This design was run with modified .lib files in place of the original ASAP7 PDK's. Gate delays, capacitances and power were changed (see the excerpt below), so these are not the results of the original ASAP7. The PDK's .lef, .gds and wire RC files are unchanged.

[src/rtl/adc_be_seq_if.sv]
// Control, configuration and sample-stream bundle between the ADC backend
// sequencer (slave) and whoever drives it (master).
interface adc_be_seq_if;
    logic        enable;
    logic        cfg_req;
    logic        cfg_ack;
    logic [2:0]  cfg_cic_order;
    logic [2:0]  cfg_decim_ratio;
    logic        cfg_bypass_stg2;
    logic        cfg_bypass_noise_gate;
    logic [2:0]  cic_order;
    logic [2:0]  decim_ratio;
    logic        bypass_stg2;
    logic        bypass_noise_gate;
    logic        clear_cic;
    logic        clear_iir_stg1;
    logic        clear_iir_stg2;
    logic        clear_scale_mult;
    logic        clear_noise_gate;
    logic        be_valid;
    logic [15:0] be_data;
    logic        out_valid;
    logic [15:0] out_data;
    logic [1:0]  state;

    modport master (
        output enable, cfg_req, cfg_cic_order, cfg_decim_ratio,
               cfg_bypass_stg2, cfg_bypass_noise_gate, be_valid, be_data,
        input  cfg_ack, cic_order, decim_ratio, bypass_stg2, bypass_noise_gate,
               clear_cic, clear_iir_stg1, clear_iir_stg2, clear_scale_mult,
               clear_noise_gate, out_valid, out_data, state
    );

    modport slave (
        input  enable, cfg_req, cfg_cic_order, cfg_decim_ratio,
               cfg_bypass_stg2, cfg_bypass_noise_gate, be_valid, be_data,
        output cfg_ack, cic_order, decim_ratio, bypass_stg2, bypass_noise_gate,
               clear_cic, clear_iir_stg1, clear_iir_stg2, clear_scale_mult,
               clear_noise_gate, out_valid, out_data, state
    );
endinterface

[src/rtl/adc_be_seq.sv]
// ADC backend sequencer: holds the filter chain cleared, lets it settle by
// dropping the first DISCARD samples, then passes samples; reconfig restarts.
module adc_be_seq #(
    parameter int CLR_CYC = 4,
    parameter int DISCARD = 8
) (
    input logic         clk,
    input logic         rst,
    adc_be_seq_if.slave bus
);
    typedef enum logic [1:0] {IDLE = 2'd0, CLEAR = 2'd1, SETTLE = 2'd2, RUN = 2'd3} state_e;

    localparam logic [3:0] CLR_LOAD = 4'(CLR_CYC - 1);
    localparam logic [8:0] DISC_N   = 9'(DISCARD);
    localparam bit         NO_DISC  = (DISCARD == 0);

    state_e      state_q, state_d;
    logic [3:0]  clr_cnt_q, clr_cnt_d;
    logic [7:0]  disc_cnt_q, disc_cnt_d;
    logic [8:0]  disc_nxt;
    logic        ack_q, ack_d;
    logic        clear_q, clear_d;
    logic        out_valid_q, out_valid_d;
    logic [15:0] out_data_q, out_data_d;
    logic [2:0]  cic_q, cic_d, dec_q, dec_d;
    logic        b2_q, b2_d, bng_q, bng_d;
    logic        cap;

    // A request seen during the ack cycle is the same request still held high.
    assign cap      = bus.cfg_req & ~ack_q;
    assign disc_nxt = {1'b0, disc_cnt_q} + 9'd1;

    always_ff @(posedge clk or posedge rst) begin
        if (rst) begin
            state_q <= IDLE;
        end else begin
            state_q <= state_d;
        end
    end

    always_comb begin
        state_d = state_q;
        if (!bus.enable) begin
            state_d = IDLE;
        end else if (cap) begin
            state_d = (state_q == IDLE) ? IDLE : CLEAR;
        end else begin
            case (state_q)
                IDLE:    state_d = CLEAR;
                CLEAR:   if (clr_cnt_q == 4'd0) state_d = SETTLE;
                SETTLE:  if (NO_DISC || (bus.be_valid && disc_nxt >= DISC_N)) state_d = RUN;
                default: state_d = RUN;
            endcase
        end
    end

    always_comb begin
        ack_d       = cap;
        cic_d       = cap ? bus.cfg_cic_order : cic_q;
        dec_d       = cap ? bus.cfg_decim_ratio : dec_q;
        b2_d        = cap ? bus.cfg_bypass_stg2 : b2_q;
        bng_d       = cap ? bus.cfg_bypass_noise_gate : bng_q;
        clear_d     = (state_d == IDLE) || (state_d == CLEAR);
        // Pass decision uses the current state so a sample coinciding with a restart is kept.
        out_valid_d = (state_q == RUN) && bus.be_valid;
        out_data_d  = out_valid_d ? bus.be_data : out_data_q;

        clr_cnt_d = clr_cnt_q;
        if (state_d == CLEAR && (state_q != CLEAR || cap)) begin
            clr_cnt_d = CLR_LOAD;
        end else if (state_q == CLEAR && clr_cnt_q != 4'd0) begin
            clr_cnt_d = clr_cnt_q - 4'd1;
        end

        disc_cnt_d = 8'd0;
        if (state_q == SETTLE && state_d == SETTLE) begin
            disc_cnt_d = (bus.be_valid && disc_cnt_q != 8'hFF) ? disc_cnt_q + 8'd1 : disc_cnt_q;
        end
    end

    always_ff @(posedge clk or posedge rst) begin
        if (rst) begin
            clr_cnt_q   <= 4'd0;
            disc_cnt_q  <= 8'd0;
            ack_q       <= 1'b0;
            clear_q     <= 1'b1;
            out_valid_q <= 1'b0;
            out_data_q  <= 16'd0;
            cic_q       <= 3'd2;
            dec_q       <= 3'd0;
            b2_q        <= 1'b0;
            bng_q       <= 1'b0;
        end else begin
            clr_cnt_q   <= clr_cnt_d;
            disc_cnt_q  <= disc_cnt_d;
            ack_q       <= ack_d;
            clear_q     <= clear_d;
            out_valid_q <= out_valid_d;
            out_data_q  <= out_data_d;
            cic_q       <= cic_d;
            dec_q       <= dec_d;
            b2_q        <= b2_d;
            bng_q       <= bng_d;
        end
    end

    assign bus.cfg_ack           = ack_q;
    assign bus.cic_order         = cic_q;
    assign bus.decim_ratio       = dec_q;
    assign bus.bypass_stg2       = b2_q;
    assign bus.bypass_noise_gate = bng_q;
    assign bus.clear_cic         = clear_q;
    assign bus.clear_iir_stg1    = clear_q;
    assign bus.clear_iir_stg2    = clear_q;
    assign bus.clear_scale_mult  = clear_q;
    assign bus.clear_noise_gate  = clear_q;
    assign bus.out_valid         = out_valid_q;
    assign bus.out_data          = out_data_q;
    assign bus.state             = state_q;
endmodule

[src/flat_wrapper.sv]
// flat-port wrapper written by rule: the top's interface ports become plain ports
module adc_be_seq_flat 
#(
    parameter int CLR_CYC = 4,
    parameter int DISCARD = 8
)
  (clk, rst, bus_enable, bus_cfg_req, bus_cfg_cic_order, bus_cfg_decim_ratio, bus_cfg_bypass_stg2, bus_cfg_bypass_noise_gate, bus_be_valid, bus_be_data, bus_cfg_ack, bus_cic_order, bus_decim_ratio, bus_bypass_stg2, bus_bypass_noise_gate, bus_clear_cic, bus_clear_iir_stg1, bus_clear_iir_stg2, bus_clear_scale_mult, bus_clear_noise_gate, bus_out_valid, bus_out_data, bus_state);
  adc_be_seq_if bus_i ();
  input logic clk;
  input logic rst;
  input wire logic [$bits(bus_i.enable)-1:0] bus_enable;
  input wire logic [$bits(bus_i.cfg_req)-1:0] bus_cfg_req;
  input wire logic [$bits(bus_i.cfg_cic_order)-1:0] bus_cfg_cic_order;
  input wire logic [$bits(bus_i.cfg_decim_ratio)-1:0] bus_cfg_decim_ratio;
  input wire logic [$bits(bus_i.cfg_bypass_stg2)-1:0] bus_cfg_bypass_stg2;
  input wire logic [$bits(bus_i.cfg_bypass_noise_gate)-1:0] bus_cfg_bypass_noise_gate;
  input wire logic [$bits(bus_i.be_valid)-1:0] bus_be_valid;
  input wire logic [$bits(bus_i.be_data)-1:0] bus_be_data;
  output wire logic [$bits(bus_i.cfg_ack)-1:0] bus_cfg_ack;
  output wire logic [$bits(bus_i.cic_order)-1:0] bus_cic_order;
  output wire logic [$bits(bus_i.decim_ratio)-1:0] bus_decim_ratio;
  output wire logic [$bits(bus_i.bypass_stg2)-1:0] bus_bypass_stg2;
  output wire logic [$bits(bus_i.bypass_noise_gate)-1:0] bus_bypass_noise_gate;
  output wire logic [$bits(bus_i.clear_cic)-1:0] bus_clear_cic;
  output wire logic [$bits(bus_i.clear_iir_stg1)-1:0] bus_clear_iir_stg1;
  output wire logic [$bits(bus_i.clear_iir_stg2)-1:0] bus_clear_iir_stg2;
  output wire logic [$bits(bus_i.clear_scale_mult)-1:0] bus_clear_scale_mult;
  output wire logic [$bits(bus_i.clear_noise_gate)-1:0] bus_clear_noise_gate;
  output wire logic [$bits(bus_i.out_valid)-1:0] bus_out_valid;
  output wire logic [$bits(bus_i.out_data)-1:0] bus_out_data;
  output wire logic [$bits(bus_i.state)-1:0] bus_state;
  assign bus_i.enable = bus_enable;
  assign bus_i.cfg_req = bus_cfg_req;
  assign bus_i.cfg_cic_order = bus_cfg_cic_order;
  assign bus_i.cfg_decim_ratio = bus_cfg_decim_ratio;
  assign bus_i.cfg_bypass_stg2 = bus_cfg_bypass_stg2;
  assign bus_i.cfg_bypass_noise_gate = bus_cfg_bypass_noise_gate;
  assign bus_i.be_valid = bus_be_valid;
  assign bus_i.be_data = bus_be_data;
  assign bus_cfg_ack = bus_i.cfg_ack;
  assign bus_cic_order = bus_i.cic_order;
  assign bus_decim_ratio = bus_i.decim_ratio;
  assign bus_bypass_stg2 = bus_i.bypass_stg2;
  assign bus_bypass_noise_gate = bus_i.bypass_noise_gate;
  assign bus_clear_cic = bus_i.clear_cic;
  assign bus_clear_iir_stg1 = bus_i.clear_iir_stg1;
  assign bus_clear_iir_stg2 = bus_i.clear_iir_stg2;
  assign bus_clear_scale_mult = bus_i.clear_scale_mult;
  assign bus_clear_noise_gate = bus_i.clear_noise_gate;
  assign bus_out_valid = bus_i.out_valid;
  assign bus_out_data = bus_i.out_data;
  assign bus_state = bus_i.state;
  adc_be_seq #(.CLR_CYC(CLR_CYC), .DISCARD(DISCARD)) u_core (.clk(clk), .rst(rst), .bus(bus_i));
endmodule
[config.mk]
export PLATFORM = asap7
export DESIGN_NAME = adc_be_seq_flat
export DESIGN_NICKNAME = d
export VERILOG_FILES = /design/src/rtl/adc_be_seq_if.sv /design/src/rtl/adc_be_seq.sv /design/src/flat_wrapper.sv
export SDC_FILE = /design/constraint.sdc
export NUM_CORES = 1
export LEC_CHECK = 0
export BUFFER_PORTS_ARGS = -buffer_cell BUFx2_ASAP7_75t_R
export CORE_ASPECT_RATIO = 0.5
export CORE_MARGIN = 1.2
export CORE_UTILIZATION = 57
export CORNER = TC
export DETAILED_ROUTE_END_ITERATION = 8
export HOLD_SLACK_MARGIN = 8.0
export PLACE_DENSITY = 0.86
export SYNTH_ARGS = -nofsm -noshare
export SYNTH_HDL_FRONTEND = slang
export SYNTH_SLANG_ARGS = --single-unit
export TC_NLDM_LIB_FILES = /design/modified/asap7sc7p5t_AO_RVT_TT_nldm_211120.lib /design/modified/asap7sc7p5t_INVBUF_RVT_TT_nldm_220122.lib /design/modified/asap7sc7p5t_OA_RVT_TT_nldm_211120.lib /design/modified/asap7sc7p5t_SIMPLE_RVT_TT_nldm_211120.lib /design/modified/asap7sc7p5t_SEQ_RVT_TT_nldm_220123.lib
[constraint.sdc]
# times in ps, capacitances in fF
create_clock -name clk -period 310 [get_ports clk]
set_clock_uncertainty 5 [all_clocks]
set_input_delay 46.5 -clock clk [delete_from_list [all_inputs] [get_ports clk]]
set_output_delay 46.5 -clock clk [all_outputs]
set_load 10 [all_outputs]
[asap7_excerpts/config.mk]
# Some lines of asap7/config.mk
# The design's config.mk overrides what is set with ?=.
export DONT_USE_CELLS          = *x1p*_ASAP7* *xp*_ASAP7*
export DONT_USE_CELLS          += SDF* ICG*
export MIN_ROUTING_LAYER       ?= M2
export MIN_CLK_ROUTING_LAYER   ?= M4
export MAX_ROUTING_LAYER       ?= M7
[asap7_excerpts/tech.lef]
# Some lines of asap7/lef/asap7_tech_1x_201209.lef
LAYER M1
  TYPE ROUTING ;
  DIRECTION VERTICAL ;
  PITCH 0.036 ;
  WIDTH 0.018 ;
END M1
LAYER M2
  TYPE ROUTING ;
  DIRECTION HORIZONTAL ;
  WIDTH 0.018 ;
  PITCH 0.045 0.036 ;
END M2
LAYER M3
  TYPE ROUTING ;
  DIRECTION VERTICAL ;
  PITCH 0.036 ;
  WIDTH 0.018 ;
END M3
LAYER M4
  TYPE ROUTING ;
  DIRECTION HORIZONTAL ;
  PITCH 0.048 ;
  WIDTH 0.024 ;
END M4
LAYER M5
  TYPE ROUTING ;
  DIRECTION VERTICAL ;
  PITCH 0.048 ;
  WIDTH 0.024 ;
END M5
LAYER M6
  TYPE ROUTING ;
  DIRECTION HORIZONTAL ;
  PITCH 0.064 ;
  WIDTH 0.032 ;
END M6
LAYER M7
  TYPE ROUTING ;
  DIRECTION VERTICAL ;
  PITCH 0.064 ;
  WIDTH 0.032 ;
  TYPE ROUTING ;
  DIRECTION VERTICAL ;
END M7
# Some lines of asap7/lef/asap7sc7p5t_28_R_1x_220121a.lef
SITE asap7sc7p5t
  CLASS CORE ;
  SIZE 0.054 BY 0.270 ;
END asap7sc7p5t
[asap7_excerpts/setRC.tcl]
# Some lines of asap7/setRC.tcl
# Resistance in kohm and capacitance in fF, per um of wire. Final timing uses extracted values instead.
set_layer_rc -layer M2 -resistance 4.62311E-02 -capacitance 1.84542E-01
set_layer_rc -layer M3 -resistance 3.63251E-02 -capacitance 1.53955E-01
set_layer_rc -layer M4 -resistance 2.03083E-02 -capacitance 1.89434E-01
set_layer_rc -layer M5 -resistance 1.93005E-02 -capacitance 1.71593E-01
set_layer_rc -layer M6 -resistance 1.18619E-02 -capacitance 1.76146E-01
set_layer_rc -layer M7 -resistance 1.25311E-02 -capacitance 1.47030E-01
set_wire_rc -signal -resistance 3.23151E-02 -capacitance 1.73323E-01
set_wire_rc -clock -resistance 5.13971E-02 -capacitance 1.44549E-01
[asap7_excerpts/modified/cells.lib]
/* Modified .lib (not the original ASAP7 values) */
/* Excerpt of the modified library that the flow read. Cells: for some kinds of gate, the type with
   the most total area after synthesis (run 1). Some cells of the worst setup path after layout (run
   1) are included. Delay tables are given for some arcs of that path, cut to the rows and columns
   near its slews and loads. Further tables are examples, with their first few index points only.
   Units and nominal conditions, the same in each file, are given once. Everything else is left out.
   */
/* /design/modified/asap7sc7p5t_AO_RVT_TT_nldm_211120.lib (modified) */
library (asap7sc7p5t_AO_RVT_TT_nldm_211120) {
  delay_model : table_lookup;
  capacitive_load_unit (1,ff);
  leakage_power_unit : "1pW";
  time_unit : "1ps";
  voltage_unit : "1V";
  nom_voltage : 0.7;
  lu_table_template (delay_template_7x7_x1) {
    variable_1 : input_net_transition;
    variable_2 : total_output_net_capacitance;
  }
  cell (AOI211x1_ASAP7_75t_R) {
    area : 0.17496;
    leakage_power () {
      value : 96.1597;
    }
    pin (Y) {
      direction : output;
      function : "(!A1 * !B * !C) + (!A2 * !B * !C)";
      max_capacitance : 46.08;
      timing () {
        related_pin : "A1";
        timing_sense : negative_unate;
        timing_type : combinational;
        cell_rise (delay_template_7x7_x1) {
          index_1 ("5, 10");
          index_2 ("0.72, 1.44, 2.88");
          values ( \
            "14.0822, 18.5303, 27.377", \
            "15.4634, 19.9234, 28.786" \
          );
        }
      }
    }
    pin (A1) {
      direction : input;
      capacitance : 0.804925;
    }
    pin (A2) {
      direction : input;
      capacitance : 0.886957;
    }
    pin (B) {
      direction : input;
      capacitance : 0.863059;
    }
    pin (C) {
      direction : input;
      capacitance : 0.944906;
    }
  }
}
/* /design/modified/asap7sc7p5t_INVBUF_RVT_TT_nldm_220122.lib (modified) */
library (asap7sc7p5t_INVBUF_RVT_TT_nldm_211120) {
  lu_table_template (delay_template_7x7_x1) {
    variable_1 : input_net_transition;
    variable_2 : total_output_net_capacitance;
  }
  cell (BUFx2_ASAP7_75t_R) {
    area : 0.0729;
    leakage_power () {
      value : 193.725;
    }
    pin (Y) {
      direction : output;
      function : "A";
      max_capacitance : 92.16;
      timing () {
        related_pin : "A";
        timing_sense : positive_unate;
        timing_type : combinational;
        cell_rise (delay_template_7x7_x1) {
          index_1 ("5, 10");
          index_2 ("1.44, 2.88, 5.76");
          values ( \
            "12.8543, 15.371, 19.9061", \
            "14.2036, 16.6675, 21.2857" \
          );
        }
      }
    }
    pin (A) {
      direction : input;
      capacitance : 0.45948;
    }
  }
  cell (INVx1_ASAP7_75t_R) {
    area : 0.04374;
    leakage_power () {
      value : 78.7846;
    }
    pin (Y) {
      direction : output;
      function : "!A";
      max_capacitance : 46.08;
      timing () {
        related_pin : "A";
        timing_sense : negative_unate;
        timing_type : combinational;
        cell_rise (delay_template_7x7_x1) {
          index_1 ("5, 10, 20");
          index_2 ("0.72, 1.44");
          values ( \
            "6.14736, 8.75871", \
            "7.74243, 10.3382", \
            "10.3179, 13.5891" \
          );
        }
      }
    }
    pin (A) {
      direction : input;
      capacitance : 0.440149;
    }
  }
}
/* /design/modified/asap7sc7p5t_OA_RVT_TT_nldm_211120.lib (modified) */
library (asap7sc7p5t_OA_RVT_TT_nldm_211120) {
  lu_table_template (delay_template_7x7_x1) {
    variable_1 : input_net_transition;
    variable_2 : total_output_net_capacitance;
  }
  power_lut_template (power_template_7x7_x1) {
    variable_1 : input_transition_time;
    variable_2 : total_output_net_capacitance;
  }
  cell (OA21x2_ASAP7_75t_R) {
    area : 0.10206;
    leakage_power () {
      value : 161.818;
    }
    pin (Y) {
      direction : output;
      function : "(A1 * B) + (A2 * B)";
      max_capacitance : 92.16;
      timing () {
        related_pin : "A1";
        timing_sense : positive_unate;
        timing_type : combinational;
        cell_rise (delay_template_7x7_x1) {
          index_1 ("5, 10");
          index_2 ("1.44, 2.88, 5.76");
          values ( \
            "17.459, 20.5115, 25.8098", \
            "18.7178, 21.7683, 27.06" \
          );
        }
      }
      internal_power () {
        related_pin : "B";
        when : "(!A1 * A2)";
        rise_power (power_template_7x7_x1) {
          index_1 ("5, 10, 20");
          index_2 ("1.44, 2.88, 5.76");
          values ( \
            "0.114993, 0.12055, 0.126188", \
            "0.112542, 0.117931, 0.123713", \
            "0.109771, 0.112267, 0.118546" \
          );
        }
      }
    }
    pin (A1) {
      direction : input;
      capacitance : 0.482575;
    }
    pin (A2) {
      direction : input;
      capacitance : 0.508855;
    }
    pin (B) {
      direction : input;
      capacitance : 0.498209;
    }
  }
}
/* /design/modified/asap7sc7p5t_SIMPLE_RVT_TT_nldm_211120.lib (modified) */
library (asap7sc7p5t_SIMPLE_RVT_TT_nldm_211120) {
  lu_table_template (delay_template_7x7_x1) {
    variable_1 : input_net_transition;
    variable_2 : total_output_net_capacitance;
  }
  power_lut_template (power_template_7x7_x1) {
    variable_1 : input_transition_time;
    variable_2 : total_output_net_capacitance;
  }
  cell (AND3x1_ASAP7_75t_R) {
    area : 0.08748;
    leakage_power () {
      value : 92.6992;
    }
    pin (Y) {
      direction : output;
      function : "(A * B * C)";
      max_capacitance : 46.08;
      timing () {
        related_pin : "A";
        timing_sense : positive_unate;
        timing_type : combinational;
        cell_rise (delay_template_7x7_x1) {
          index_1 ("10, 20");
          index_2 ("0.72, 1.44");
          values ( \
            "23.663, 27.5693", \
            "26.5864, 30.3804" \
          );
        }
      }
      timing () {
        related_pin : "C";
        timing_sense : positive_unate;
        timing_type : combinational;
        cell_rise (delay_template_7x7_x1) {
          index_1 ("80, 160");
          index_2 ("0.72, 1.44");
          values ( \
            "34.0498, 38.0322", \
            "40.4717, 44.6622" \
          );
        }
      }
    }
    pin (A) {
      direction : input;
      capacitance : 0.442316;
    }
    pin (B) {
      direction : input;
      capacitance : 0.414761;
    }
    pin (C) {
      direction : input;
      capacitance : 0.414217;
    }
  }
  cell (AND3x4_ASAP7_75t_R) {
    area : 0.20412;
    pin (Y) {
      direction : output;
      function : "(A * B * C)";
      max_capacitance : 184.32;
      timing () {
        related_pin : "C";
        timing_sense : positive_unate;
        timing_type : combinational;
        cell_rise (delay_template_7x7_x1) {
          index_1 ("5, 10, 20, 40");
          index_2 ("2.88, 5.76");
          values ( \
            "28.5403, 32.8495", \
            "29.7817, 34.0997", \
            "31.8366, 36.1391", \
            "35.2414, 39.5765" \
          );
        }
      }
    }
    pin (A) {
      direction : input;
      capacitance : 0.746183;
    }
    pin (B) {
      direction : input;
      capacitance : 0.714632;
    }
    pin (C) {
      direction : input;
      capacitance : 0.738593;
    }
  }
  cell (NAND2x1_ASAP7_75t_R) {
    area : 0.08748;
    leakage_power () {
      value : 90.3231;
    }
    pin (Y) {
      direction : output;
      function : "(!A) + (!B)";
      max_capacitance : 46.08;
      timing () {
        related_pin : "A";
        timing_sense : negative_unate;
        timing_type : combinational;
        cell_rise (delay_template_7x7_x1) {
          index_1 ("20, 40, 80");
          index_2 ("5.76, 11.52");
          values ( \
            "46.8749, 76.5489", \
            "56.8381, 86.1856", \
            "75.851, 106.115" \
          );
        }
      }
    }
    pin (A) {
      direction : input;
      capacitance : 0.722834;
    }
    pin (B) {
      direction : input;
      capacitance : 0.722942;
    }
  }
  cell (NOR2x1_ASAP7_75t_R) {
    area : 0.08748;
    leakage_power () {
      value : 73.8565;
    }
    pin (Y) {
      direction : output;
      function : "(!A * !B)";
      max_capacitance : 46.08;
      timing () {
        related_pin : "A";
        timing_sense : negative_unate;
        timing_type : combinational;
        cell_rise (delay_template_7x7_x1) {
          index_1 ("5, 10");
          index_2 ("0.72, 1.44, 2.88");
          values ( \
            "11.4902, 14.9637, 21.8065", \
            "13.3517, 16.8526, 23.731" \
          );
        }
      }
    }
    pin (A) {
      direction : input;
      capacitance : 0.700952;
    }
    pin (B) {
      direction : input;
      capacitance : 0.712026;
    }
  }
  cell (OR2x2_ASAP7_75t_R) {
    area : 0.08748;
    leakage_power () {
      value : 186.231;
    }
    pin (Y) {
      direction : output;
      function : "(A) + (B)";
      max_capacitance : 92.16;
      timing () {
        related_pin : "A";
        timing_sense : positive_unate;
        timing_type : combinational;
        cell_rise (delay_template_7x7_x1) {
          index_1 ("5, 10, 20");
          index_2 ("1.44, 2.88, 5.76");
          values ( \
            "17.1949, 20.3303, 25.939", \
            "18.8344, 21.9846, 27.596", \
            "21.9639, 25.0734, 30.6825" \
          );
        }
      }
      internal_power () {
        related_pin : "B";
        rise_power (power_template_7x7_x1) {
          index_1 ("5, 10");
          index_2 ("1.44, 2.88");
          values ( \
            "0.191763, 0.201542", \
            "0.187405, 0.19711" \
          );
        }
      }
    }
    pin (A) {
      direction : input;
      capacitance : 0.395239;
    }
    pin (B) {
      direction : input;
      capacitance : 0.406196;
    }
  }
  cell (TIEHIx1_ASAP7_75t_R) {
    area : 0.04374;
    leakage_power () {
      value : 1.42924;
    }
    pin (H) {
      direction : output;
      function : "1";
    }
  }
  cell (XOR2x2_ASAP7_75t_R) {
    area : 0.16038;
    leakage_power () {
      value : 346.978;
    }
    pin (Y) {
      direction : output;
      function : "(A * !B) + (!A * B)";
      max_capacitance : 92.16;
      timing () {
        related_pin : "A";
        timing_sense : positive_unate;
        timing_type : combinational;
        when : "!B";
        cell_rise (delay_template_7x7_x1) {
          index_1 ("5, 10");
          index_2 ("1.44, 2.88");
          values ( \
            "23.2933, 27.2437", \
            "24.5131, 28.4608" \
          );
        }
      }
    }
    pin (A) {
      direction : input;
      capacitance : 0.79192;
    }
    pin (B) {
      direction : input;
      capacitance : 0.835947;
    }
  }
}
/* /design/modified/asap7sc7p5t_SEQ_RVT_TT_nldm_220123.lib (modified) */
library (asap7sc7p5t_SEQ_RVT_TT_nldm_220123) {
  lu_table_template (delay_template_7x7) {
    variable_1 : input_net_transition;
    variable_2 : total_output_net_capacitance;
  }
  power_lut_template (passive_power_template_7x1) {
    variable_1 : input_transition_time;
  }
  cell (DFFASRHQNx1_ASAP7_75t_R) {
    area : 0.37908;
    leakage_power () {
      value : 340.495;
    }
    pin (QN) {
      direction : output;
      function : "IQN";
      max_capacitance : 46.08;
      timing () {
        related_pin : "CLK";
        timing_sense : non_unate;
        timing_type : rising_edge;
        cell_fall (delay_template_7x7) {
          index_1 ("10, 20, 40");
          index_2 ("0.72, 1.44");
          values ( \
            "45.9236, 50.8792", \
            "48.7774, 53.7344", \
            "53.5867, 58.5496" \
          );
        }
      }
    }
    pin (CLK) {
      direction : input;
      capacitance : 0.472157;
      internal_power () {
        when : "(!D * !RESETN * !SETN * !QN)";
        rise_power (passive_power_template_7x1) {
          index_1 ("5, 10, 20");
          values ( \
            "0.208271, 0.206004, 0.202198" \
          );
        }
      }
    }
    pin (D) {
      direction : input;
      capacitance : 0.572913;
    }
    pin (RESETN) {
      direction : input;
      capacitance : 0.754586;
    }
    pin (SETN) {
      direction : input;
      capacitance : 1.10104;
    }
    ff (IQN,IQNN) {
      clear : "!SETN";
      clocked_on : "CLK";
      next_state : "!D";
      preset : "!RESETN";
    }
  }
}
# results with the modified .lib
# Word-level counts from Yosys, hierarchy flattened

Index checks and enable logic that the tools add are counted.

Register bits after elaboration: 41
Input port bits: 29
Output and inout bits: 33
Logic and storage cells: 48

Add/sub/neg operators: 3
$lt $le $gt $ge: 1
Eq/ne operators: 8
Mux-type cells: 10
Bitwise logic cells: 2
Reduce and logical (&&, ||, !) cells: 13

Operator list:

| kind                                                                                 | count |
|---|---|
| 8-bit 2-to-1 mux                                                                     | 2 |
| 8-bit by 1-bit adder with 9-bit output (second input constant)                       | 1 |
| 9-bit by 4-bit greater-or-equal comparator with 1-bit output (second input constant) | 1 |
| 8-bit by 1-bit adder with 8-bit output (second input constant)                       | 1 |
| 2-bit 2-to-1 mux                                                                     | 4 |
| 4-bit 2-to-1 mux                                                                     | 2 |
| 8-bit inequality test (second input constant)                                        | 1 |
| 2-bit equality test (second input constant)                                          | 3 |
| 1-bit logical AND                                                                    | 6 |
| 2-bit one-hot mux with 3 select lines                                                | 1 |
| 2-bit by 1-bit equality test with 1-bit output (second input constant)               | 2 |
| 2-bit logical NOT                                                                    | 2 |
| 4-bit logical NOT                                                                    | 1 |
| 4-bit nonzero test                                                                   | 1 |
| 4-bit by 1-bit subtractor with 4-bit output (second input constant)                  | 1 |
| 1-bit logical OR                                                                     | 2 |
| 2-bit by 1-bit inequality test with 1-bit output (second input constant)             | 1 |
| 2-bit inequality test (second input constant)                                        | 1 |
| 2-bit nonzero test                                                                   | 1 |
| 1-bit AND                                                                            | 1 |
| 1-bit 2-to-1 mux                                                                     | 1 |
| 1-bit inverter                                                                       | 1 |

# Longest topological paths before layout

Gate-level depths: netlist (run 1).

Depth in word-level cells: 10
Mapped depth: 6
Depth with buffers taken out: 4

# Worst setup path before layout (run 1)

Ideal clock, no wire load.

Path kind: reg2reg
Start point: register u_core.state_q[1], in the netlist u_core.bus.state[1]
End point: register u_core.disc_cnt_q[5]
Library setup time: 15.5 ps
Arrival: 218.5 ps
Data required time: 289.5 ps
Setup slack: 71.0 ps
Stages on the path, launching flop included: 6
Path buffers: 1
Cells stage by stage: DFFASRHQNx1 -> INVx1 -> AND3x1 -> AND3x4 -> AND3x1 -> BUFx2

Cells in the longest elaborated chain, start to end: 7
Elaborated cells between the ends (all ways): 13
Classes of those cells: 4 x eq/ne; 7 x mux; 2 x reduce/logical

RTL lines:

| item                                                                       | RTL line                           | RTL |
|---|---|---|
| start, declared                                                            | adc_be_seq.sv:17                   | `state_e state_q, state_d;` |
| start signal, assigned                                                     | adc_be_seq.sv:37                   | `state_q <= state_d;` |
| 2-bit equality test, or another cell as far along                          | adc_be_seq.sv:48, adc_be_seq.sv:76 |  |
| 2-bit one-hot mux with 3 select lines or 1-bit 2-to-1 mux (tied branches)  | adc_be_seq.sv:48, adc_be_seq.sv:46 |  |
| 2-bit 2-to-1 mux                                                           | adc_be_seq.sv:45                   | `end else if (cap) begin` |
| 2-bit 2-to-1 mux                                                           | adc_be_seq.sv:43                   | `if (!bus.enable) begin` |
| 2-bit equality test                                                        | adc_be_seq.sv:76                   | `if (state_q == SETTLE && state_d == SETTLE) begin` |
| 1-bit logical AND *                                                        | adc_be_seq.sv:76                   |  |
| 2-bit inequality test (no source line) or 8-bit 2-to-1 mux (tied branches) | n/a                                |  |
| end signal, assigned                                                       | adc_be_seq.sv:95                   | `disc_cnt_q <= disc_cnt_d;` |
| end, declared                                                              | adc_be_seq.sv:19                   | `logic [7:0] disc_cnt_q, disc_cnt_d;` |

Mark *: on every way between the ends. The rest lies on a longest branch, timed or not.
A chain may end at the register's enable or synchronous reset.

# Worst setup path in the final report (run 1)

Start point: register u_core.ack_q, in the netlist u_core.bus.cfg_ack
End point: register u_core.disc_cnt_q[5]

Cells in the longest elaborated chain, start to end: 7
Elaborated cells between the ends (all ways): 8
Classes of those cells: 2 x eq/ne; 3 x mux; 2 x bitwise; 1 x reduce/logical

RTL lines:

| item                                                                       | RTL line         | RTL |
|---|---|---|
| start, declared                                                            | adc_be_seq.sv:21 | `logic ack_q, ack_d;` |
| start signal, assigned                                                     | adc_be_seq.sv:96 | `ack_q <= ack_d;` |
| 1-bit inverter *                                                           | adc_be_seq.sv:30 | `assign cap = bus.cfg_req & ~ack_q;` |
| 1-bit AND *                                                                | adc_be_seq.sv:30 |  |
| 2-bit 2-to-1 mux *                                                         | adc_be_seq.sv:45 |  |
| 2-bit 2-to-1 mux *                                                         | adc_be_seq.sv:43 |  |
| 2-bit equality test *                                                      | adc_be_seq.sv:76 |  |
| 1-bit logical AND *                                                        | adc_be_seq.sv:76 |  |
| 2-bit inequality test (no source line) or 8-bit 2-to-1 mux (tied branches) | n/a              |  |

Marked as above.

# Use of the excerpt's cells after synthesis (run 1)

Instances and area:

| cell type                     | count | area (µm²) |
|---|---|---|
| DFFASRHQNx1                   | 41    | 15.542 |
| OA21x2                        | 24    | 2.449 |
| OR2x2                         | 26    | 2.274 |
| INVx1                         | 37    | 1.618 |
| BUFx2                         | 15    | 1.094 |
| NAND2x1                       | 10    | 0.875 |
| XOR2x2                        | 3     | 0.481 |
| AND3x1                        | 4     | 0.350 |
| NOR2x1                        | 3     | 0.262 |
| AND3x4                        | 1     | 0.204 |
| AOI211x1                      | 1     | 0.175 |
| TIEHIx1                       | 1     | 0.044 |
| types not in the excerpt (13) | 34    | 3.528 |
| total                         | 200   | 28.898 |

# Slew, load and delay along the final worst setup path (run 1)

Extracted parasitics: loads include the wires, and delays are computed at the effective capacitance, not at the whole load.

Path kind: reg2reg
Clock arrival at the launching flip-flop: 39.9 ps

Arc by arc:

| cell type   | timing arc | transitions  | input wire delay (ps) | slew at the input (ps) | fanout | load (fF) | arc delay (ps) | arrival at the output (ps) |
|---|---|---|---|---|---|---|---|---|
| DFFASRHQNx1 | CLK -> QN  | rise -> fall | 0.0                   | 30.2                   | 2      | 1.24      | 54.8           | 94.7 |
| NAND2x1     | A -> Y     | fall -> rise | 0.1                   | 21.9                   | 14     | 7.88      | 58.3           | 153.1 |
| AND3x1      | C -> Y     | rise -> rise | 1.0                   | 102.5                  | 1      | 0.81      | 36.3           | 190.4 |
| AND3x4      | C -> Y     | rise -> rise | 0.1                   | 15.1                   | 8      | 4.55      | 33.0           | 223.5 |
| AND3x1      | A -> Y     | rise -> rise | 0.5                   | 19.3                   | 1      | 0.76      | 26.6           | 250.6 |

Arrival: 250.6 ps
Data required time: 329.1 ps
Setup slack: 78.5 ps

# results with the modified .lib
==> results.cfg, run 1 <==
[run_status]
status = finished clean

[critical_path]
timing.rr.end = u_core.disc_cnt_q[5]
cpPeakStageDelay_ps = 58
startpoint_type = register
cp.required_ps = 329
cp_max_fo = 14
reg2reg_slack_ps = 78
crit_chain = NAND2x1, AND3x1, AND3x4, AND3x1
crit_family = simple AND/OR/NAND/NOR gates
worstSetupEndpointType = register
r2r_cells = 4
path_buf_inv = 0
r2r-start = u_core.bus.cfg_ack
arrival_ps = 251
slowest_stage = NAND2x1
cpMostUsedCell = AND3x1
crit_type = register to register
cp.depth = 4

[drt]
totalWireLength_um = 518
vias_per_cell = 6.03
firstDrtPassIters = 3
drtIter0Drc = 61
antenna_left = 0
route.m3.wl_um = 232
m2Wirelength_um = 185
dr_wl_m4_um = 55
dr_total_vias = 2001
wl_per_cell_um = 1.56
drc_errors = 0

[yosys]
syn_inst = 200
yosysUniqueCellTypes = 25
synth-adder-area-share = 0
yosys.cell_count.top_type = DFFASRHQNx1
syn_area_per_cell_um2 = 0.144
synth_comb_area_leader = simple AND/OR/NAND/NOR gates
synth_area_um2 = 28.9
synthFlopType = DFFASRHQNx1
synth.top_cell.area_share = 0.538
synthTopCellsByArea = DFFASRHQNx1, OA21x2, OR2x2
synth_compound_area_frac = 0.126
async_reset_ff_frac = 1.00
synth-seq-area-share = 0.538
synth_common_cells = DFFASRHQNx1, INVx1, OR2x2
synth_top_cell_by_area = DFFASRHQNx1
ys_warn_count = 1
ys_seq_elements = 41
synthSimpleGateAreaFrac = 0.208
yosys.area_share.xor_xnor = 0.0277

[timing]
slew_headroom = 0.680
tightest_slew_ps = 102
hold_slack_ps = 13.7
period_share = 0.747
hold_viol = 0
period_needed_ps = 232
tns_ps = 0
rsz0062_at_grt = false
fmax_ghz = 4.32
setup_viol = 0
drv_slew = 0

[cts]
cts_tree = built
numCtsBuffers = 5
htreeDepth = 2
cts_resized = 0
ctsHoldBuffers = 0
clk_path_buf_depth = 2
clock-sinks = 41
cts_setup_buffers = 0
clk_latency_ps = 40
root_buffer = BUFx2
clk_pin_slew_ps = 30

[finish]
syn_to_final_growth_pct = 25.1
layout.nets = 324
multiInputGateArea_um2 = 10.5
seq_area_um2 = 15.5
num-fill-cells = 239
layout-drive-gt1-share = 0.459
n_antenna_cell = 0
final_cells = 332

[worst_hold_path]
hold_class = primary input to asynchronous set/reset pin

[floorplanning]
rows = 18
die_x_um = 12.5
core_um2 = 48.6
start_util = 0.595
dieArea_um2 = 92.7
io-pin-count = 62
die_h_um = 7.44

[pwr]
power_uw = 450
leakage_uw = 0.0310
ir_drop_v = 0.00574
powerDensity_nw_per_um2 = 12400

[grt]
grt_pass1_wl_um = 836
grt_max_degree = 27
grt_pass1_vias = 1909
grt_usage = 0.0693
overflow = 0

[placed_design]
dp_hpwl_um = 412
numPortBuffers = 61
gp_congestion = 0.550
dpl.cell_count = 324

[job]
maxCapViolCount = 0
## where the power goes
part	switching (µW)	internal, µW	total [µW]
logic	148	64.6	213
registers	10.9	130	141
clock network	53.5	41.9	95.4
total	213	237	450
## cell usage in the layout (no fill, tap or decap)
cell / n
XOR2x2: 3
BUFx2: 66
OR4x2: 1
DFFASRHQNx1: 41
INVx6: 1
INVx2: 1
NOR2x1: 3
AND2x2: 2
OR5x1: 1
AND4x1: 3
AO21x1: 1
BUFx16f: 1
AND5x1: 2
TIEHIx1: 41
NAND2x1: 10
OR4x1: 3
OAI21x1: 4
OR2x2: 26
AND3x4: 1
BUFx3: 3
OA211x2: 4
AND3x1: 4
XNOR2x2: 2
OR3x1: 9
INVx1: 37
OA21x2: 24
AOI211x1: 1
BUFx4f: 1
## how the worst max path moves through the flow
stage                             start                    to  slack, ps
detailed placement          bus_cfg_req  u_core.disc_cnt_q[5]         79
finish               u_core.bus.cfg_ack  u_core.disc_cnt_q[5]         78
global route         u_core.bus.cfg_ack  u_core.disc_cnt_q[6]         67
floorplan           u_core.bus.state[1]  u_core.disc_cnt_q[5]         71
global placement            bus_cfg_req  u_core.disc_cnt_q[6]         86
CTS                  u_core.bus.cfg_ack  u_core.disc_cnt_q[5]         78
## tightest hold or removal path: stages
cell   delay, ps
BUFx2         11
INVx1          7
BUFx3         23
## flip-flops by register name (all words and copies together) (netlist names)
signal,flops
u_core.bus.clear_cic,1
u_core.bus.bypass_noise_gate,1
u_core.bus.cic_order,3
u_core.bus.cfg_ack,1
u_core.bus.out_valid,1
u_core.clr_cnt_q,4
u_core.disc_cnt_q,8
u_core.bus.decim_ratio,3
u_core.bus.state,2
u_core.bus.bypass_stg2,1
u_core.bus.out_data,16
## routing by layer
metal,up-vias,track usage,part of all wire
M7,-,0,0
M6,0,0,0
M5,0,0.0401,0.087
M4,49,0.0231,0.11
M3,149,0.126,0.45
M2,1034,0.155,0.36
M1,769,-,-
## metrics by stage
stage | util | instance area [µm²] | setup WS, ps
after floorplan | - | 30.6 | 71.0
after global placement | 0.726 | 35.2 | 86.0
after detailed placement | 0.726 | 35.2 | 79.5
after CTS | 0.744 | 36.1 | 78.1
after global routing | 0.744 | 36.1 | 66.6
final | 0.744 | 36.1 | 78.5
## final cells by class
cell class                 count  area share
sequential                    41       0.430
multi-input combinational    104       0.289
timing repair buffer          64       0.130
tie                           41      0.0496
inverter                      38      0.0464
tap                           36      0.0290
clock buffer                   7      0.0222
clock inverter                 1     0.00323
## cell families (layout without fill, tap and decap cells)
| logic type | after synthesis | in the layout |
|---|---|---|
| and+or+nand+nor | 65 | 65 |
| buffers and inverters | 54 | 110 |
| DFF | 41 | 41 |
| AOI/OAI and AO/OA | 34 | 34 |
| xor gates and xnor gates | 5 | 5 |
| other | 1 | 41 |
Note: power is estimated with default switching activity, not from simulation.
==> run 2, diff against run 1 <==
- CORE_UTILIZATION: 57 -> 53
- PLACE_DENSITY: 0.86 -> 0.81
- clock period: 310 -> 230 ps (I/O delays scaled with it)
# results with the modified .lib
==> run 2 against run 1 <==
Against the previous run: final cell count rose by 3.3%; non-clock buffer count rose by 11; largest power group unchanged; hold slack got worse by 2.7 ps.
==> results.cfg, run 2 (synthesized netlist as in run 1, its figures left out) <==
[timing]
hold_viol = 0
drv_slew = 0
rsz0062_at_grt = false
setup_viol = 0
slew_headroom = 0.761
fmax_ghz = 4.65
period_share = 0.936
tightest_slew_ps = 76.6
period_needed_ps = 215
tns_ps = 0

[cts]
clk_pin_slew_ps = 31
cts_resized = 0
htreeDepth = 2
clk_path_buf_depth = 2
cts_setup_buffers = 0
cts_tree = built
numCtsBuffers = 5
clk_latency_ps = 40
root_buffer = BUFx2
clock-sinks = 41

[drt]
totalWireLength_um = 542
dr_wl_m4_um = 48
vias_per_cell = 5.98
m2Wirelength_um = 187
route.m3.wl_um = 262
dr_total_vias = 2052
firstDrtPassIters = 2
wl_per_cell_um = 1.58
drc_errors = 0
antenna_left = 0
drtIter0Drc = 46

[finish]
layout-drive-gt1-share = 0.482
multiInputGateArea_um2 = 10.5
seq_area_um2 = 15.5
postLayoutCoreUtil = 0.740
n_antenna_cell = 0
layout.nets = 335
syn_to_final_growth_pct = 29.1
final_cells = 343
num-fill-cells = 263
final_cell_mix = BUFx2, DFFASRHQNx1, TIEHIx1
fin_area_um2 = 37.3
largest_register_ffs = 16
final_common_cell = BUFx2

[critical_path]
startpoint_type = register
reg2reg_slack_ps = 15
crit_type = register to register
cp_max_fo = 5
r2r-start = u_core.disc_cnt_q[2]
timing.rr.end = u_core.disc_cnt_q[6]
crit_chain = OR4x2, OR4x1, NAND2x1, AND3x1
path_buf_inv = 0
crit_family = simple AND/OR/NAND/NOR gates
cpPeakStageDelay_ps = 59
worstSetupEndpointType = register
r2r_cells = 4
cp.required_ps = 253
slowest_stage = DFFASRHQNx1
arrival_ps = 238

[placed_design]
post_dp_cell_area_um2 = 36.0
gp_congestion = 0.568
dpl.cell_count = 333
dp_hpwl_um = 428
numPortBuffers = 61

[pwr]
power.internal_uw = 316
switchingPower_uw = 291
power_uw = 607
powerDensity_nw_per_um2 = 16300
swShare = 0.479
clkPwrFrac = 0.209
seqPwrFrac = 0.314
combPwrFrac = 0.477
ir_drop_v = 0.00813
leakage_uw = 0.0338

[floorplanning]
dieArea_um2 = 97.9
rows = 18
start_util = 0.574
core_um2 = 50.4
io-pin-count = 62
die_h_um = 7.62
die_x_um = 12.8

[grt]
overflow = 0
grt_pass1_wl_um = 885
grt_max_degree = 31
grt_usage = 0.0692
grt_pass1_vias = 2019

[worst_hold_path]
hold_class = primary input to asynchronous set/reset pin

[job]
maxCapViolCount = 0

[run_status]
status = finished clean
run 2: power groups by stage:
stage	combinational [µW]	sequential [µW]	clock, µW
finish	290	190	127
global route	300	192	135
CTS	291	190	128
detailed placement	289	195	0
global placement	287	194	0
floorplan	235	192	0
run 2: layout make-up:
type,instances,share of cell area
flip-flops and latches,41,0.417
multi-input cells,104,0.280
repair buffers,75,0.151
tie cells,41,0.0481
inverters,38,0.0453
well taps,36,0.0281
clock buffers,6,0.0184
clock inverters,2,0.0117
run 2: worst max path at each step:
stage	start	endpoint	slack, ps	cells past startpoint
2_1_floorplan	u_core.disc_cnt_q[0]	u_core.disc_cnt_q[6]	8	5
3_3_place_gp	u_core.disc_cnt_q[3]	u_core.disc_cnt_q[6]	23	4
3_5_place_dp	u_core.disc_cnt_q[2]	u_core.disc_cnt_q[6]	17	4
4_1_cts	u_core.bus.state[0]	u_core.clr_cnt_q[2]	16	4
5_1_grt	u_core.bus.state[0]	u_core.clr_cnt_q[2]	8	4
6_report	u_core.disc_cnt_q[2]	u_core.disc_cnt_q[6]	15	4
run 2: routing by layer:
layer  vias up  GRT usage  part of all wire
M1         791          -                 -
M2        1076      0.140              0.35
M3         134      0.141              0.48
M4          51     0.0250             0.089
M5           0     0.0345             0.079
M6           0          0                 0
M7           -          0                 0
run 2: tightest hold or removal path, cell delays in order:
cell and delay [ps]:
BUFx2 11, BUFx2 12, INVx1 7, BUFx3 20
run 2: per-stage QoR:
step	hold slack, ps	setup WS, ps
2_1_floorplan	33.9	8.01
3_3_place_gp	45.2	23.2
3_5_place_dp	45.1	16.8
4_1_cts	11.3	15.9
5_1_grt	9.45	8.12
6_report	11.0	14.8
run 2: what timing repair did:
item | 4_1_cts | 5_1_grt
endpoints found under the hold margin | 14 | 0
setup endpoints to repair | 0 | 0
hold buffers | 2 | 0
==> run 3, diff against run 2 <==
- CAP_MARGIN: not set -> 20
- CTS_CLUSTER_DIAMETER: not set -> 10
- RECOVER_POWER: not set -> 50
# results with the modified .lib
==> run 3 against run 2 <==
Against the previous run: utilization is 0.12 points lower; critical path type unchanged; routed wire length increased by 0.18%; non-clock buffer count is the same; critical endpoint unchanged; clock power about the same; register-to-register slack about the same.
==> results.cfg, run 3 (synthesized netlist as in run 1, its figures left out) <==
[critical_path]
worstSetupEndpointType = register
crit_type = register to register
arrival_ps = 238
cp_max_fo = 5
cp.required_ps = 253
startpoint_type = register

[timing]
hold_slack_ps = 13.3
period_share = 0.936
tightest_slew_ps = 109
slew_headroom = 0.659
period_needed_ps = 215
rsz0062_at_grt = false
hold_viol = 0
fmax_ghz = 4.65
tns_ps = 0
setup_viol = 0
drv_slew = 0

[cts]
clk_pin_slew_ps = 30
clock-sinks = 41
numCtsBuffers = 5
clk_path_buf_depth = 2
cts_resized = 0
cts_tree = built
htreeDepth = 2
root_buffer = BUFx2
clk_latency_ps = 40

[worst_hold_path]
hold_class = primary input to register

[finish]
largest_register_ffs = 16
layout-drive-gt1-share = 0.482
final_common_cell = BUFx2
n_antenna_cell = 0
postLayoutCoreUtil = 0.739
layout.nets = 335
num-fill-cells = 267
syn_to_final_growth_pct = 28.9
final_cells = 343
final_cell_mix = BUFx2, DFFASRHQNx1, TIEHIx1
fin_area_um2 = 37.2

[drt]
m2Wirelength_um = 187
drtIter0Drc = 49
totalWireLength_um = 543
dr_wl_m4_um = 48
dr_total_vias = 2055
vias_per_cell = 5.99
route.m3.wl_um = 263
firstDrtPassIters = 2
drc_errors = 0
wl_per_cell_um = 1.58
antenna_left = 0

[grt]
overflow = 0
grt_use_m2 = 0.140
grt_pass1_vias = 2019
grt_usage = 0.0692
grt_max_degree = 31
use_m3 = 0.141
grt_most_used_layer = M3
grt_pass1_wl_um = 885
use_m4 = 0.0250

[job]
maxCapViolCount = 0

[floorplanning]
io-pin-count = 62
die_h_um = 7.62
start_util = 0.574
core_um2 = 50.4
rows = 18
die_x_um = 12.8
dieArea_um2 = 97.9

[pwr]
ir_drop_v = 0.00812
powerDensity_nw_per_um2 = 16300
leakage_uw = 0.0336

[placed_design]
dp_hpwl_um = 428
dpl.cell_count = 333
numPortBuffers = 61
post_dp_cell_area_um2 = 36.0
gp_congestion = 0.568

[run_status]
status = finished clean
[run 3: cell types whose count changed in the layout (fill, tap and decap cells not counted)]
cell,before,now
BUFx3,12,8
BUFx2,68,72
[run 3: final timing paths]
check                                      from                      to  slack (ps)  cells past startpoint
max in group asynchronous                   rst    u_core.bus.clear_cic         133                      4
max                        u_core.disc_cnt_q[2]    u_core.disc_cnt_q[6]          15                      4
max reg2reg                u_core.disc_cnt_q[2]    u_core.disc_cnt_q[6]          15                      4
min reg2reg                 u_core.clr_cnt_q[3]     u_core.clr_cnt_q[3]          44                      1
min                                bus_be_valid    u_core.disc_cnt_q[0]          13                      2
min in group asynchronous                   rst  u_core.bus.out_data[7]          15                      4
[run 3: final cells by class]
type                            count  area (µm²)  area share
Clock buffer                        6       0.685      0.0184
Inverter                           38        1.69      0.0454
Tie cell                           41        1.79      0.0482
Tap cell                           36        1.05      0.0282
Multi-Input combinational cell    104        10.5       0.281
Timing Repair Buffer               75        5.58       0.150
Clock inverter                      2       0.437      0.0117
Sequential cell                    41        15.5       0.417
[run 3: critical path, stage by stage (launching register included)]
cell and delay, ps:
DFFASRHQNx1 59, OR4x2 50, OR4x1 45, NAND2x1 18, AND3x1 26
[run 3: power breakdown]
part / leakage (µW) / total, µW / internal, µW / switching, µW
Sequential: 0.00815 / 190 / 176 / 14.7
Combinational: 0.0237 / 289 / 87.8 / 201
Clock: 0.00167 / 127 / 52.4 / 74.5
[run 3: layer usage]
| layer | up-vias | share of wire |
|---|---|---|
| M6 | 0 | 0 |
| M3 | 136 | 0.48 |
| M5 | 0 | 0.079 |
| M2 | 1077 | 0.34 |
| M1 | 791 | - |
| M7 | - | 0 |
| M4 | 51 | 0.088 |
[run 3: repair_timing]
item                       in CTS  in global routing
setup endpoints to repair       0                  0
setup buffers                   0                  0
hold buffers                    2                  0
hold endpoints to repair       14                  0
[run 3: through the flow]
step                      total power, µW  setup WS, ps
after floorplan                       426          8.01
final                                 606          14.8
after CTS                             610          15.9
after global routing                  628          8.13
after global placement                481          23.2
after detailed placement              484          16.8
